$ cat src/rtl/ddr_ctrl_pkg.sv
// Shared types and widths for the DDR command scheduler.
package ddr_ctrl_pkg;

    localparam int unsigned ROW_W  = 4;
    localparam int unsigned COL_W  = 12;
    localparam int unsigned DATA_W = 32;
    // Width of the shared timing down-counter; covers all timing parameters.
    localparam int unsigned CNT_W  = 8;

    typedef enum logic [2:0] {
        CmdNop       = 3'd0,
        CmdRead      = 3'd1,
        CmdWrite     = 3'd2,
        CmdPrecharge = 3'd3,
        CmdActivate  = 3'd4,
        CmdRefresh   = 3'd5
    } cmd_e;

    typedef enum logic [3:0] {
        StInit,
        StIdle,
        StPre,
        StWaitRp,
        StAct,
        StWaitRcd,
        StRdWr,
        StRdWait,
        StRef,
        StWaitRfc
    } state_e;

endpackage

$ cat src/rtl/ddr_refresh_timer.sv
// Free-running refresh interval counter. Raises a sticky pending flag once per
// interval; the scheduler clears it when it issues REFRESH.
module ddr_refresh_timer #(
    parameter int unsigned REF_INTERVAL = 64
) (
    input  logic clk,
    input  logic rst_n,
    input  logic ref_ack_i,
    output logic ref_set_o,
    output logic ref_pending_o
);

    localparam int unsigned CW = (REF_INTERVAL > 1) ? $clog2(REF_INTERVAL) : 1;

    logic [CW-1:0] cnt_q, cnt_d;
    logic          pending_q, pending_d;

    assign ref_set_o     = (cnt_q == CW'(REF_INTERVAL - 1));
    assign ref_pending_o = pending_q;

    // Wrap the counter at the interval end; a new set beats a same-cycle ack.
    always_comb begin
        cnt_d     = ref_set_o ? '0 : cnt_q + CW'(1);
        pending_d = pending_q;
        if (ref_ack_i) pending_d = 1'b0;
        if (ref_set_o) pending_d = 1'b1;
    end

    // Counter and pending flag registers.
    always_ff @(posedge clk or negedge rst_n) begin
        if (!rst_n) begin
            cnt_q     <= '0;
            pending_q <= 1'b0;
        end else begin
            cnt_q     <= cnt_d;
            pending_q <= pending_d;
        end
    end

endmodule

$ cat src/rtl/ddr_cmd_ctrl.sv
// Single-bank DDR command scheduler: open-row policy, periodic refresh,
// one outstanding host request, all outputs registered.
module ddr_cmd_ctrl
    import ddr_ctrl_pkg::*;
#(
    parameter int unsigned T_RCD        = 2,
    parameter int unsigned T_RP         = 2,
    parameter int unsigned T_RFC        = 4,
    parameter int unsigned CL           = 2,
    parameter int unsigned REF_INTERVAL = 64,
    parameter int unsigned INIT_CYC     = 8   // must be >= 2
) (
    input  logic              clk,
    input  logic              rst_n,
    input  logic              req_valid,
    output logic              req_ready,
    input  logic              req_we,
    input  logic [ROW_W-1:0]  req_row,
    input  logic [COL_W-1:0]  req_col,
    input  logic [DATA_W-1:0] req_wdata,
    output logic              rsp_valid,
    output logic [DATA_W-1:0] rsp_rdata,
    output logic [2:0]        cmd,
    output logic [ROW_W-1:0]  ra,
    output logic [COL_W-1:0]  ca,
    output logic [DATA_W-1:0] dq_out,
    output logic              dq_oe,
    output logic              r_w_enable,
    input  logic [DATA_W-1:0] dq_in
);

    // Counter loads: a wait state lasting N cycles is loaded with N-1.
    // INIT ends one edge early so req_ready rises on the INIT_CYC-th edge.
    localparam logic [CNT_W-1:0] InitLoad = CNT_W'(INIT_CYC - 2);
    localparam logic [CNT_W-1:0] RcdLoad  = CNT_W'(T_RCD - 2);
    localparam logic [CNT_W-1:0] RpLoad   = CNT_W'(T_RP - 2);
    localparam logic [CNT_W-1:0] RfcLoad  = CNT_W'(T_RFC - 1);
    localparam logic [CNT_W-1:0] ClLoad   = CNT_W'(CL);

    state_e            state_q, state_d;
    logic [CNT_W-1:0]  wait_q, wait_d;
    logic              we_q, ref_pre_q, open_q;
    logic [ROW_W-1:0]  row_q, open_row_q;
    logic [COL_W-1:0]  col_q;
    logic [DATA_W-1:0] wdata_q;

    cmd_e              cmd_q, cmd_d;
    logic [ROW_W-1:0]  ra_q, ra_d;
    logic [COL_W-1:0]  ca_q, ca_d;
    logic [DATA_W-1:0] dq_out_q, dq_out_d, rsp_rdata_q, rsp_rdata_d;
    logic              dq_oe_q, dq_oe_d, r_w_q, r_w_d;
    logic              ready_q, ready_d, rsp_valid_q, rsp_valid_d;

    logic ref_set, ref_pending, accept, wait_done;

    assign accept    = req_valid && ready_q;
    assign wait_done = (wait_q == '0);

    ddr_refresh_timer #(
        .REF_INTERVAL (REF_INTERVAL)
    ) u_ref_timer (
        .clk           (clk),
        .rst_n         (rst_n),
        .ref_ack_i     (state_q == StRef),
        .ref_set_o     (ref_set),
        .ref_pending_o (ref_pending)
    );

    // State and timing counter registers.
    always_ff @(posedge clk or negedge rst_n) begin
        if (!rst_n) begin
            state_q <= StInit;
            wait_q  <= InitLoad;
        end else begin
            state_q <= state_d;
            wait_q  <= wait_d;
        end
    end

    // Next-state: refresh is only taken from IDLE, so it never splits a request.
    always_comb begin
        state_d = state_q;
        wait_d  = wait_q;
        unique case (state_q)
            StInit: begin
                if (wait_done) state_d = StIdle;
                else           wait_d  = wait_q - CNT_W'(1);
            end
            StIdle: begin
                if (ref_pending) begin
                    state_d = open_q ? StPre : StRef;
                end else if (accept) begin
                    if (!open_q)                   state_d = StAct;
                    else if (req_row == open_row_q) state_d = StRdWr;
                    else                           state_d = StPre;
                end
            end
            StPre: begin
                state_d = StWaitRp;
                wait_d  = RpLoad;
            end
            StWaitRp: begin
                if (wait_done) state_d = ref_pre_q ? StRef : StAct;
                else           wait_d  = wait_q - CNT_W'(1);
            end
            StAct: begin
                state_d = StWaitRcd;
                wait_d  = RcdLoad;
            end
            StWaitRcd: begin
                if (wait_done) state_d = StRdWr;
                else           wait_d  = wait_q - CNT_W'(1);
            end
            StRdWr: begin
                if (we_q) begin
                    state_d = StIdle;
                end else begin
                    state_d = StRdWait;
                    wait_d  = ClLoad;
                end
            end
            StRdWait: begin
                if (wait_done) state_d = StIdle;
                else           wait_d  = wait_q - CNT_W'(1);
            end
            StRef: begin
                state_d = StWaitRfc;
                wait_d  = RfcLoad;
            end
            StWaitRfc: begin
                if (wait_done) state_d = StIdle;
                else           wait_d  = wait_q - CNT_W'(1);
            end
            default: state_d = StInit;
        endcase
    end

    // Capture the accepted request and track which row is open.
    always_ff @(posedge clk or negedge rst_n) begin
        if (!rst_n) begin
            we_q       <= 1'b0;
            row_q      <= '0;
            col_q      <= '0;
            wdata_q    <= '0;
            ref_pre_q  <= 1'b0;
            open_q     <= 1'b0;
            open_row_q <= '0;
        end else begin
            if (state_q == StIdle) begin
                if (ref_pending) begin
                    ref_pre_q <= open_q;
                end else if (accept) begin
                    we_q      <= req_we;
                    row_q     <= req_row;
                    col_q     <= req_col;
                    wdata_q   <= req_wdata;
                    ref_pre_q <= 1'b0;
                end
            end
            if (state_q == StAct) begin
                open_q     <= 1'b1;
                open_row_q <= row_q;
            end
            if (state_q == StPre || state_q == StRef) open_q <= 1'b0;
        end
    end

    // Output decode: each command state lasts one cycle, so commands are one-cycle pulses.
    always_comb begin
        cmd_d       = CmdNop;
        ra_d        = ra_q;
        ca_d        = ca_q;
        dq_out_d    = '0;
        dq_oe_d     = 1'b0;
        r_w_d       = 1'b0;
        ready_d     = 1'b0;
        rsp_valid_d = 1'b0;
        rsp_rdata_d = rsp_rdata_q;
        unique case (state_q)
            StIdle: ready_d = !accept && !ref_pending && !ref_set;
            StPre: begin
                cmd_d = CmdPrecharge;
                ra_d  = open_row_q;
            end
            StAct: begin
                cmd_d = CmdActivate;
                ra_d  = row_q;
            end
            StRdWr: begin
                ra_d = row_q;
                ca_d = col_q;
                if (we_q) begin
                    cmd_d    = CmdWrite;
                    dq_out_d = wdata_q;
                    dq_oe_d  = 1'b1;
                end else begin
                    cmd_d = CmdRead;
                    r_w_d = 1'b1;
                end
            end
            StRdWait: begin
                r_w_d = 1'b1;
                if (wait_done) begin
                    rsp_valid_d = 1'b1;
                    rsp_rdata_d = dq_in;
                end
            end
            StRef: cmd_d = CmdRefresh;
            default: ;
        endcase
    end

    // Output registers.
    always_ff @(posedge clk or negedge rst_n) begin
        if (!rst_n) begin
            cmd_q       <= CmdNop;
            ra_q        <= '0;
            ca_q        <= '0;
            dq_out_q    <= '0;
            dq_oe_q     <= 1'b0;
            r_w_q       <= 1'b0;
            ready_q     <= 1'b0;
            rsp_valid_q <= 1'b0;
            rsp_rdata_q <= '0;
        end else begin
            cmd_q       <= cmd_d;
            ra_q        <= ra_d;
            ca_q        <= ca_d;
            dq_out_q    <= dq_out_d;
            dq_oe_q     <= dq_oe_d;
            r_w_q       <= r_w_d;
            ready_q     <= ready_d;
            rsp_valid_q <= rsp_valid_d;
            rsp_rdata_q <= rsp_rdata_d;
        end
    end

    assign cmd        = cmd_q;
    assign ra         = ra_q;
    assign ca         = ca_q;
    assign dq_out     = dq_out_q;
    assign dq_oe      = dq_oe_q;
    assign r_w_enable = r_w_q;
    assign req_ready  = ready_q;
    assign rsp_valid  = rsp_valid_q;
    assign rsp_rdata  = rsp_rdata_q;

endmodule

$ cat config.mk
export PLATFORM = ihp-sg13g2
export DESIGN_NAME = ddr_cmd_ctrl
export DESIGN_NICKNAME = d
export VERILOG_FILES = /design/src/rtl/ddr_ctrl_pkg.sv /design/src/rtl/ddr_refresh_timer.sv /design/src/rtl/ddr_cmd_ctrl.sv
export SDC_FILE = /design/constraint.sdc
export NUM_CORES = 1
export LEC_CHECK = 0
export BUFFER_PORTS_ARGS = -buffer_cell sg13g2_buf_2
export CAP_MARGIN = 5
export CORE_MARGIN = 22
export CORE_UTILIZATION = 30
export CTS_CLUSTER_DIAMETER = 80
export CTS_CLUSTER_SIZE = 4
export DETAILED_ROUTE_END_ITERATION = 12
export PLACE_DENSITY_LB_ADDON = 0.08
export RECOVER_POWER = 25
export SYNTH_ARGS = -nofsm -noshare
export SYNTH_HDL_FRONTEND = slang
export SYNTH_SLANG_ARGS = --single-unit
$ cat constraint.sdc
create_clock -name clk -period 1.3 [get_ports clk]
set_input_delay 0.13 -clock clk [delete_from_list [all_inputs] [get_ports clk]]
set_output_delay 0.13 -clock clk [all_outputs]
set_load 0.05 [all_outputs]
==> results of run 1 <==
[final cells by class]
| type | instances | area [sq um] |
|---|---|---|
| repair buffers | 333 | 3640 |
| fillers | 2387 | 23600 |
| clock inverters | 1 | 5.44 |
| inverters | 14 | 81.6 |
| clock buffers | 49 | 1500 |
| flip-flops and latches | 161 | 7890 |
| multi-input cells | 267 | 3560 |
[worst register-to-register path, delay by kind of cell, from the launching register on]
kind | cells | stage delay [ns]
AOI/OAI and AO/OA | 1 | 0.08
and+or+nand+nor | 4 | 0.38
DFF | 1 | 0.23
buffers and inverters | 3 | 0.42
[cell families (layout without fill, tap and decap cells)]
kind of cell           count (synthesis)  after routing  share of synthesized area
AO/OA/AOI/OAI                         44             44                     0.0358
buffers and inverters                 42            397                     0.0581
XOR/XNOR                              12             12                     0.0143
flip-flops                           161            161                      0.649
multiplexers                         110            110                      0.164
AND/OR/NAND/NOR                      101            101                     0.0783
[sequential cells by signal, indices dropped and copies added, names as in the netlist, 3 cells and up]
register / count
ca: 12
cmd: 3
col_q: 12
dq_out: 32
open_row_q: 4
ra: 4
row_q: 4
rsp_rdata: 32
state_q: 4
u_ref_timer.cnt_q: 6
wait_q: 8
wdata_q: 32
[routing by layer]
layer | track usage | share of wire
Metal3 | 0.0977 | 0.48
Metal5 | 0 | 0
Metal4 | 0 | 0.0089
Metal2 | 0.130 | 0.51
[what timing repair did]
action | CTS | global route
hold buffers | 81 | 0
gates resized for setup | 1 | 8
endpoints found under the hold margin | 81 | 0
cloned | 0 | 0
setup endpoints to repair | 18 | 62
setup buffers | 0 | 2
pin swaps | 0 | 3
[cell usage after synthesis, types with 3 or more instances]
cell / n / area (sq um)
xor2_1: 7 / 102
buf_8: 13 / 307
or3_1: 3 / 38.1
nor2_1: 9 / 65.3
and2_1: 36 / 327
nand2_1: 14 / 102
xnor2_1: 5 / 72.6
buf_1: 3 / 21.8
o21ai_1: 22 / 200
mux2_1: 110 / 2000
dfrbpq_1: 161 / 7890
or2_1: 3 / 27.2
buf_2: 6 / 54.4
inv_1: 13 / 70.8
nor2b_1: 4 / 36.3
a21o_1: 5 / 63.5
a21oi_1: 13 / 118
nor2_2: 3 / 32.7
nand3_1: 9 / 81.6
nand4_1: 3 / 32.7
buf_16: 5 / 227
[how the worst min path moves through the flow]
| stage | to | slack [ns] | depth (start not counted) |
|---|---|---|---|
| detailed placement | dq_out[7] | 0.26 | 1 |
| global placement | dq_out[30] | 0.26 | 1 |
| global route | ref_pre_q | 0.05 | 4 |
| floorplan | ca[0] | 0.23 | 0 |
| CTS | ref_pre_q | 0.05 | 4 |
| finish | ref_pre_q | 0.07 | 4 |
[power breakdown]
part           internal (uW)  switching [uW]
Sequential              9160             627
Combinational           2340            2880
Clock                   3650            1620
Total                  15100            5130
[metrics by stage]
stage          hold WS, ns  setup slack (ns)  TNS, ns   util
6_report            0.0656            0.0731        0  0.414
5_1_grt             0.0548           -0.0144  -0.0723  0.414
4_1_cts             0.0453           0.00224        0  0.414
3_5_place_dp         0.259           -0.0470   -0.620  0.344
3_3_place_gp         0.264           0.00631        0  0.344
2_1_floorplan        0.226             0.129        0      -
==> key figures, run 1 <==
Status
  – Outcome: complete, but fails checks
  – Violated checks: max-fanout violations

Cells and area
  – Post-route cell area: 16700 sq um
  – Layout Area Growth over Synthesis: 37.3%
  – Non-Filler Instances: 825
  – Leading cell type in the layout, fill and taps excluded: buf_2
  – NumNets Final: 910
  – Antenna Cells: 0
  – Ratio of cells with drive above 1 in the final layout: 0.307
  – Most used cells in the layout excluding fill and tap cells: 173 x buf_2, 160 x dfrbpq_1, 110 x mux2_1

Floorplan
  – Core area: 40300 sq um
  – Die H: 245 um
  – Initial core utilization: 0.302
  – I/O pin total: 171
  – Row count: 53
  – Die width: 245 um
  – Well-Tap Cells: 0
  – Die area: 60100 sq um

Routing
  – DRT antenna net count: 0
  – Metal3 WL: 12.2 mm
  – DR vias: 4663
  – DRC Markers: 0
  – Metal4 wire length: 224 um
  – Drt pass-1 iters: 4
  – DR vias/cell: 5.65
  – Starting DRT DRC Count: 123
  – WL/cell: 30.5 um
  – DRT Metal2 WL: 12.8 mm
  – WL final: 25.2 mm

Yosys
  – Primary FF master, synth: dfrbpq_1
  – FF+latch count, synth: 161
  – Post-Syn Nets: 554
  – Ys Warns: 1
  – Gate count after technology mapping: 470
  – Netlist cell types: 37
  – Avg Inst Size Synth: 25.8 sq um
  – Seq/Total Area, Yosys: 0.649
  – Post-Syn Area: 12100 sq um

Setup path
  – CP delay by family, top: buffers and inverters
  – FF-to-FF End: wait_q[5]
  – FF-to-FF path depth: 8
  – Crit Path Category: flop to flop
  – WP depth: 8
  – Maximum fanout along the worst path: 5
  – CP bufs+invs: 3
  – Worst reg2reg startpoint: state_q[3]
  – Worst path cell trace: buf_1 -> buf_1 -> or3_1 -> nand3_1 -> buf_1 -> nand2_1 -> a21o_1 -> nand3_1
  – Crit-path slowest cell: dfrbpq_1
  – Critical Path End: wait_q[5]
  – Required @ worst endpoint: 1.54 ns
  – CP endpoint kind: flop
  – Most frequent cell on the critical path: buf_1
  – CP Data Arrival Time: 1.47 ns
  – Crit path from: state_q[3]
  – R2R Setup Slk: 0.07 ns
  – CP peak stage delay: 0.23 ns
  – Worst Setup Start Kind: flop

STA
  – Slew of the pin with the lowest slew margin: 0.248 ns
  – Crit share post-route: 0.944
  – RSZ-0062 raised after global routing: yes
  – Final hold vios: 0
  – Post-route minimum period: 1.23 ns
  – Clk_skew: 0.0117 ns
  – Worst rel slew slack: 0.901
  – Finish-stage setup viols: 0
  – Max-slew violation count: 0
  – Max-fanout violation count: 1
  – Fmax: 815 MHz

Pwr
  – Leakage: 1.62 uW
  – PD cells: 1220 nW/um^2
  – Max VDD drop: 25.2 mV
  – Overall power: 20300 uW

GRT
  – Vias in the first global route: 5266
  – GR Overflow Total: 0
  – Antenna violations before repair: 0
  – First-pass GRT wire length: 38.5 mm
  – Largest net degree at the start of global routing: 17
  – GRT Util Overall: 0.0561

Placed design
  – Placed cells: 692
  – Hpwl dp: 19.0 mm
  – PortBufs: 170
  – Placed Area: 13900 sq um
  – Final GP Congestion: 0.583

Hold path
  – Min-Delay Path Class: input port to flop
  – Hold Startpoint: req_valid

Clocking
  – CTS H-Tree Depth: 5
  – CTS root buffer: buf_8
  – Clock buffer count from CTS: 49
  – Worst-skew pair later-pin latency: 0.37 ns
  – Clock Path Buffers: 3
  – # clock sinks: 161
  – CTS tree: built
  – Clock slew at reported path FFs: 0.03 ns

Run
  – Maxcap violations: 0
Power figures use the tool's default switching activity.
==> run 2: changes to the inputs <==
Settings changed: SETUP_SLACK_MARGIN set to 0.1.
==> run 2 against run 1 <==
Compared with the run above:
- the run still ends with max-fanout violations unresolved
- first-iteration DRC count grew 8.1%
- global-route usage is essentially flat
- combinational power grew 4%
- clock skew shrank 0.0016 ns
- sequential share of layout area shrank 0.92 points
- clock-buffer cell count is the same
- worst setup slack gained 0.035 ns
- critical endpoint is now wait_q[1]
- largest cell class unchanged
- final cell count grew 2.1%
==> key figures, run 2 (synthesis gave the netlist of run 1 again) <==
Floorplan
  – Row count: 53 (unchanged)
  – Die width: 245 um (unchanged)
  – Core area: 40300 sq um (unchanged)
  – Well-Tap Cells: 0 (unchanged)
  – Initial core utilization: 0.302 (unchanged)
  – Die area: 60100 sq um (unchanged)
  – I/O pin total: 171 (unchanged)
  – Die H: 245 um (unchanged)

Setup path
  – CP Data Arrival Time: 1.44 ns (-0.03 ns)
  – Crit-path slowest cell: dfrbpq_1
  – Worst path cell trace: buf_1 -> buf_1 -> buf_1 -> buf_1 -> buf_1 -> buf_1 -> xor2_1 -> o21ai_1 -> and3_1 -> mux2_1
  – CP peak stage delay: 0.17 ns (-0.06 ns)
  – Most frequent cell on the critical path: buf_1
  – Required @ worst endpoint: 1.55 ns (about the same)
  – CP bufs+invs: 6 (+3)
  – CP delay by family, top: buffers and inverters
  – CP endpoint kind: flop
  – Maximum fanout along the worst path: 5 (unchanged)
  – Worst Setup Start Kind: flop
  – Crit Path Category: flop to flop

Routing
  – DR vias/cell: 5.59 (-1.1%)
  – DRC Markers: 0 (unchanged)
  – Drt pass-1 iters: 4 (unchanged)
  – Starting DRT DRC Count: 133 (+8.1%)
  – Metal3 WL: 12.3 mm (+0.66%)
  – Uppermost layer routed: Metal4
  – DRT Metal2 WL: 13.0 mm (+1.8%)
  – Metal4 wire length: 194 um (-13%)
  – DR vias: 4708 (+0.97%)
  – WL/cell: 30.2 um (-0.91%)
  – DRT antenna net count: 0 (unchanged)
  – WL final: 25.5 mm (+1.1%)

GRT
  – GRT Util Overall: 0.0564 (+0.000237)
  – Largest net degree at the start of global routing: 17 (unchanged)
  – GR Overflow Total: 0 (unchanged)
  – Vias in the first global route: 5271 (+0.095%)
  – Antenna violations before repair: 0 (unchanged)
  – First-pass GRT wire length: 38.7 mm (+0.54%)

Run
  – Maxcap violations: 0 (unchanged)

STA
  – Clk_skew: 0.0101 ns (-0.00159 ns)
  – Fmax: 839 MHz (+2.9%)
  – Worst rel slew slack: 0.903 (+0.00192)
  – Max-slew violation count: 0 (unchanged)
  – Final hold vios: 0 (unchanged)
  – Crit path setup slack, layout: 0.108 ns (+0.0349 ns)
  – RSZ-0062 raised after global routing: yes
  – Slew of the pin with the lowest slew margin: 0.244 ns (-0.00482 ns)
  – Crit share post-route: 0.917 (-0.0269)
  – Post-route minimum period: 1.19 ns (-0.0349 ns)
  – Finish-stage setup viols: 0 (unchanged)
  – Hold_ws: 0.0643 ns (-0.00131 ns)
  – Max-fanout violation count: 1 (unchanged)

Cells and area
  – Non-Filler Instances: 842 (+2.1%)
  – Register area: 7900 sq um (about the same)
  – NumNets Final: 927 (+1.9%)
  – Fillers: 2376 (-0.46%)
  – Antenna Cells: 0 (unchanged)
  – Ratio of cells with drive above 1 in the final layout: 0.321 (+0.0140)
  – Leading cell type in the layout, fill and taps excluded: buf_2
  – Layout Area Growth over Synthesis: 40.2%
  – Post-route cell area: 17000 sq um (+2.1%)
  – Most used cells in the layout excluding fill and tap cells: 178 x buf_2, 156 x dfrbpq_1, 110 x mux2_1
  – Area of the multi-input gates: 3580 sq um (+0.46%)

Clocking
  – Clock buffer count from CTS: 49 (unchanged)
  – CTS tree: built
  – CTS root buffer: buf_8
  – CTS H-Tree Depth: 5 (unchanged)
  – Clock Path Buffers: 3 (unchanged)
  – Clock slew at reported path FFs: 0.03 ns (about the same)
  – # clock sinks: 161 (unchanged)
  – Worst-skew pair later-pin latency: 0.37 ns (about the same)

Placed design
  – PortBufs: 170 (unchanged)
  – Placed cells: 692 (unchanged)
  – Pre-CTS setup slack: -0.0470 ns (unchanged)
  – Hpwl dp: 19.0 mm (unchanged)
  – Placed Area: 13900 sq um (unchanged)
  – Final GP Congestion: 0.583 (unchanged)

Pwr
  – PD cells: 1200 nW/um^2 (-1.1%)
  – Leakage: 1.60 uW (-1.0%)
  – Max VDD drop: 23.0 mV (-8.9%)

Status
  – Violated checks: max-fanout violations
  – Outcome: complete, but fails checks

Hold path
  – Min-Delay Path Class: input port to flop
run 2: area by class of cell:
type | instances | share of cell area
clock buffers | 49 | 0.0883
clock inverters | 1 | 0.000320
inverters | 14 | 0.00479
multi-input cells | 267 | 0.210
flip-flops and latches | 161 | 0.464
repair buffers | 350 | 0.233
run 2: path summary, 6_finish.rpt:
kind / slack (ns) / startpoint / to / depth (start not counted)
min in group asynchronous: 0.30 / rst_n / dq_out[14] / 2
max in group asynchronous: 0.50 / rst_n / ca[5] / 4
max reg2reg: 0.11 / wait_q[0] / wait_q[1] / 10
max: 0.11 / wait_q[0] / wait_q[1] / 10
min: 0.06 / req_valid / ref_pre_q / 4
min reg2reg: 0.26 / wdata_q[6] / dq_out[6] / 1
run 2: metrics by stage:
stage / utilization / power (uW) / TNS (ns)
2_1_floorplan: - / 13600 / 0
3_3_place_gp: 0.344 / 14900 / 0
3_5_place_dp: 0.344 / 14900 / -0.620
4_1_cts: 0.417 / 20500 / 0
5_1_grt: 0.423 / 21400 / 0
6_report: 0.423 / 20500 / 0
run 2: metal layers:
layer	GRT usage	vias up
Metal1	-	2489
Metal2	0.131	2179
Metal3	0.0978	40
Metal4	0	0
Metal5	0	-
run 2: repair_timing:
action                                  in CTS  in global routing
gates resized for setup                     12                 23
endpoints found under the setup margin      76                 93
pin swaps                                    2                 10
endpoints found under the hold margin       81                  0
hold buffers                                81                  0
setup buffers                                5                 14
run 2: worst register-to-register path, stage delays in order, from the launching register on:
cell and delay [ns]:
dfrbpq_1 0.17, buf_1 0.06, buf_1 0.06, buf_1 0.08
buf_1 0.07, buf_1 0.07, buf_1 0.12, xor2_1 0.11
o21ai_1 0.10, and3_1 0.13, mux2_1 0.09
run 2: power by group:
group	internal, uW	switching, uW
sequential	9170	625
combinational	2460	2950
clock	3650	1620
==> run 3: changes to the inputs <==
Settings changed: CTS_BUF_LIST set to sg13g2_buf_8.
==> run 3 against run 2 <==
Compared with the run above:
- the run still ends with max-fanout violations unresolved
- final cell count shrank 5.8%
- clock skew shrank 0.0037 ns
- via count shrank 3.6%
- sequential power is essentially flat
- clock power shrank 20%
- cell area shrank 7.1%
- maximum frequency grew 0.70%
- power shrank 5.6%
- die area is the same
- non-clock buffer count shrank 49
- combinational power shrank 2%
- largest cell class unchanged
==> key figures, run 3 (synthesis gave the netlist of run 1 again) <==
Cells and area
  – Non-Filler Instances: 793 (-5.8%)
  – Antenna Cells: 0 (unchanged)
  – Ratio of cells with drive above 1 in the final layout: 0.338 (+0.0173)
  – NumNets Final: 878 (-5.3%)
  – Area of the multi-input gates: 3570 sq um (-0.15%)
  – Leading cell type in the layout, fill and taps excluded: buf_2
  – Layout Area Growth over Synthesis: 30.2%
  – Fillers: 2468 (+3.9%)
  – Most used cells in the layout excluding fill and tap cells: 178 x buf_2, 156 x dfrbpq_1, 110 x mux2_1
  – Register area: 7900 sq um (unchanged)

Routing
  – DRT Metal2 WL: 12.5 mm (-4.1%)
  – WL final: 24.9 mm (-2.1%)
  – Metal3 WL: 12.1 mm (-1.0%)
  – WL/cell: 31.4 um (+4.0%)
  – Metal4 wire length: 304 um (+57%)
  – DRT antenna net count: 0 (unchanged)
  – Starting DRT DRC Count: 138 (+3.8%)
  – DR vias/cell: 5.72 (+2.3%)
  – DRC Markers: 0 (unchanged)
  – Drt pass-1 iters: 4 (unchanged)
  – DR vias: 4537 (-3.6%)

STA
  – Crit share post-route: 0.911 (-0.00634)
  – Final hold vios: 0 (unchanged)
  – Slew of the pin with the lowest slew margin: 0.249 ns (+0.00574 ns)
  – Clk_skew: 0.00636 ns (-0.00373 ns)
  – Post-route minimum period: 1.18 ns (-0.00824 ns)
  – Hold_ws: 0.0229 ns (-0.0413 ns)
  – RSZ-0062 raised after global routing: yes
  – Max-fanout violation count: 1 (unchanged)
  – Finish-stage setup viols: 0 (unchanged)
  – Fmax: 845 MHz (+0.70%)
  – Max-slew violation count: 0 (unchanged)
  – Total negative slack: 0 ns (unchanged)
  – Worst rel slew slack: 0.901 (-0.00229)

Placed design
  – Placed cells: 692 (unchanged)
  – Hpwl dp: 19.0 mm (unchanged)
  – Final GP Congestion: 0.583 (unchanged)
  – PortBufs: 170 (unchanged)

GRT
  – First-pass GRT wire length: 37.6 mm (-2.8%)
  – Largest net degree at the start of global routing: 17 (unchanged)
  – GR Overflow Total: 0 (unchanged)
  – Antenna violations before repair: 0 (unchanged)
  – GRT Util Overall: 0.0551 (-0.00128)
  – Vias in the first global route: 5044 (-4.3%)

Floorplan
  – Core area: 40300 sq um (unchanged)
  – Die area: 60100 sq um (unchanged)
  – Well-Tap Cells: 0 (unchanged)
  – Row count: 53 (unchanged)
  – Die width: 245 um (unchanged)
  – Initial core utilization: 0.302 (unchanged)
  – I/O pin total: 171 (unchanged)
  – Die H: 245 um (unchanged)

Pwr
  – PD cells: 1220 nW/um^2 (+1.6%)
  – Max VDD drop: 29.4 mV (+28%)
  – Combinational Power Share: 0.274 (+0.010)
  – Clock share of power: 0.219 (-0.038)
  – Leakage: 1.65 uW (+2.7%)
  – Register share of total power: 0.508 (+0.030)
  – Internal power: 14300 uW (-6.4%)
  – Sw frac: 0.260 (+0.00615)
  – Psw: 5020 uW (-3.4%)

Setup path
  – Worst Setup Start Kind: flop
  – Crit Path Category: flop to flop
  – Worst path cell trace: buf_1 -> buf_1 -> buf_1 -> buf_1 -> buf_1 -> buf_1 -> xor2_1 -> o21ai_1 -> and3_1 -> mux2_1
  – CP peak stage delay: 0.17 ns (about the same)
  – FF-to-FF path depth: 10 (unchanged)
  – Most frequent cell on the critical path: buf_1
  – Maximum fanout along the worst path: 5 (unchanged)
  – Required @ worst endpoint: 1.48 ns (-0.07 ns)
  – Crit-path slowest cell: dfrbpq_1
  – CP Data Arrival Time: 1.37 ns (-0.07 ns)
  – CP endpoint kind: flop

Clocking
  – Worst-skew pair later-pin latency: 0.30 ns (-0.07 ns)
  – CTS H-Tree Depth: 5 (unchanged)
  – CTS tree: built
  – CTS root buffer: buf_8
  – Clock slew at reported path FFs: 0.03 ns (about the same)
  – Clock buffer count from CTS: 49 (unchanged)
  – # clock sinks: 161 (unchanged)
  – Clock Path Buffers: 3 (unchanged)

Status
  – Violated checks: max-fanout violations
  – Outcome: complete, but fails checks

Hold path
  – Cell depth of the worst hold path: 2 (-2)
  – Min-Delay Path Class: input port to flop

Run
  – Maxcap violations: 0 (unchanged)
## run 3: changes by cell type in the layout (fill, tap and decap cells not counted), sizes merged
cell | previous run | this run
dlygate4sd3 | 81 | 34
buf | 318 | 316
## run 3: cell type report
| cell class | count | area share |
|---|---|---|
| inverter | 14 | 0.00516 |
| sequential | 161 | 0.499 |
| timing repair buffer | 301 | 0.196 |
| clock buffer | 49 | 0.0731 |
| multi-input combinational | 267 | 0.226 |
| clock inverter | 1 | 0.000344 |
## run 3: repair_timing
action | CTS | global route
gates resized for setup | 12 | 18
hold endpoints to repair | 24 | 10
hold buffers | 24 | 10
setup endpoints to repair | 90 | 103
setup buffers | 4 | 13
pin swaps | 5 | 11
## run 3: final timing paths
kind                              start          to  slack (ns)
max                           wait_q[0]   wait_q[1]        0.12
min                        req_wdata[1]  wdata_q[1]        0.02
max reg2reg                   wait_q[0]   wait_q[1]        0.12
min reg2reg                  wdata_q[5]   dq_out[5]        0.26
max in group asynchronous         rst_n       ca[5]        0.41
min in group asynchronous         rst_n  dq_out[14]        0.39
## run 3: metrics by stage
step	worst slack [ns]	util	total power, uW	instance area [sq um]
global placement	0.00631	0.344	14900	13900
global route	0.0297	0.392	20200	15800
floorplan	0.129	-	13600	12100
CTS	0.102	0.385	19300	15500
finish	0.116	0.392	19300	15800
detailed placement	-0.0470	0.344	14900	13900
## run 3: metal layers
metal   vias to the layer above  part of all wire  track usage
Metal3                       61              0.49       0.0971
Metal5                        -           0.00056            0
Metal4                        4             0.012            0
Metal1                     2385                 -            -
Metal2                     2087              0.50        0.126
## run 3: critical path: cells and delay by family, from the launching register on
family	cells	cell delay, ns
compound gates	1	0.10
simple gates	1	0.13
buf+inv	6	0.46
flops	1	0.17
mux	1	0.09
xor+xnor	1	0.11
## run 3: power by group through the flow
stage          combinational [uW]  clock (uW)  sequential, uW
2_1_floorplan                2590           0           11000
3_3_place_gp                 5090           0            9850
3_5_place_dp                 5080           0            9870
4_1_cts                      5200        4310            9820
5_1_grt                      5690        4540            9960
6_report                     5290        4220            9810
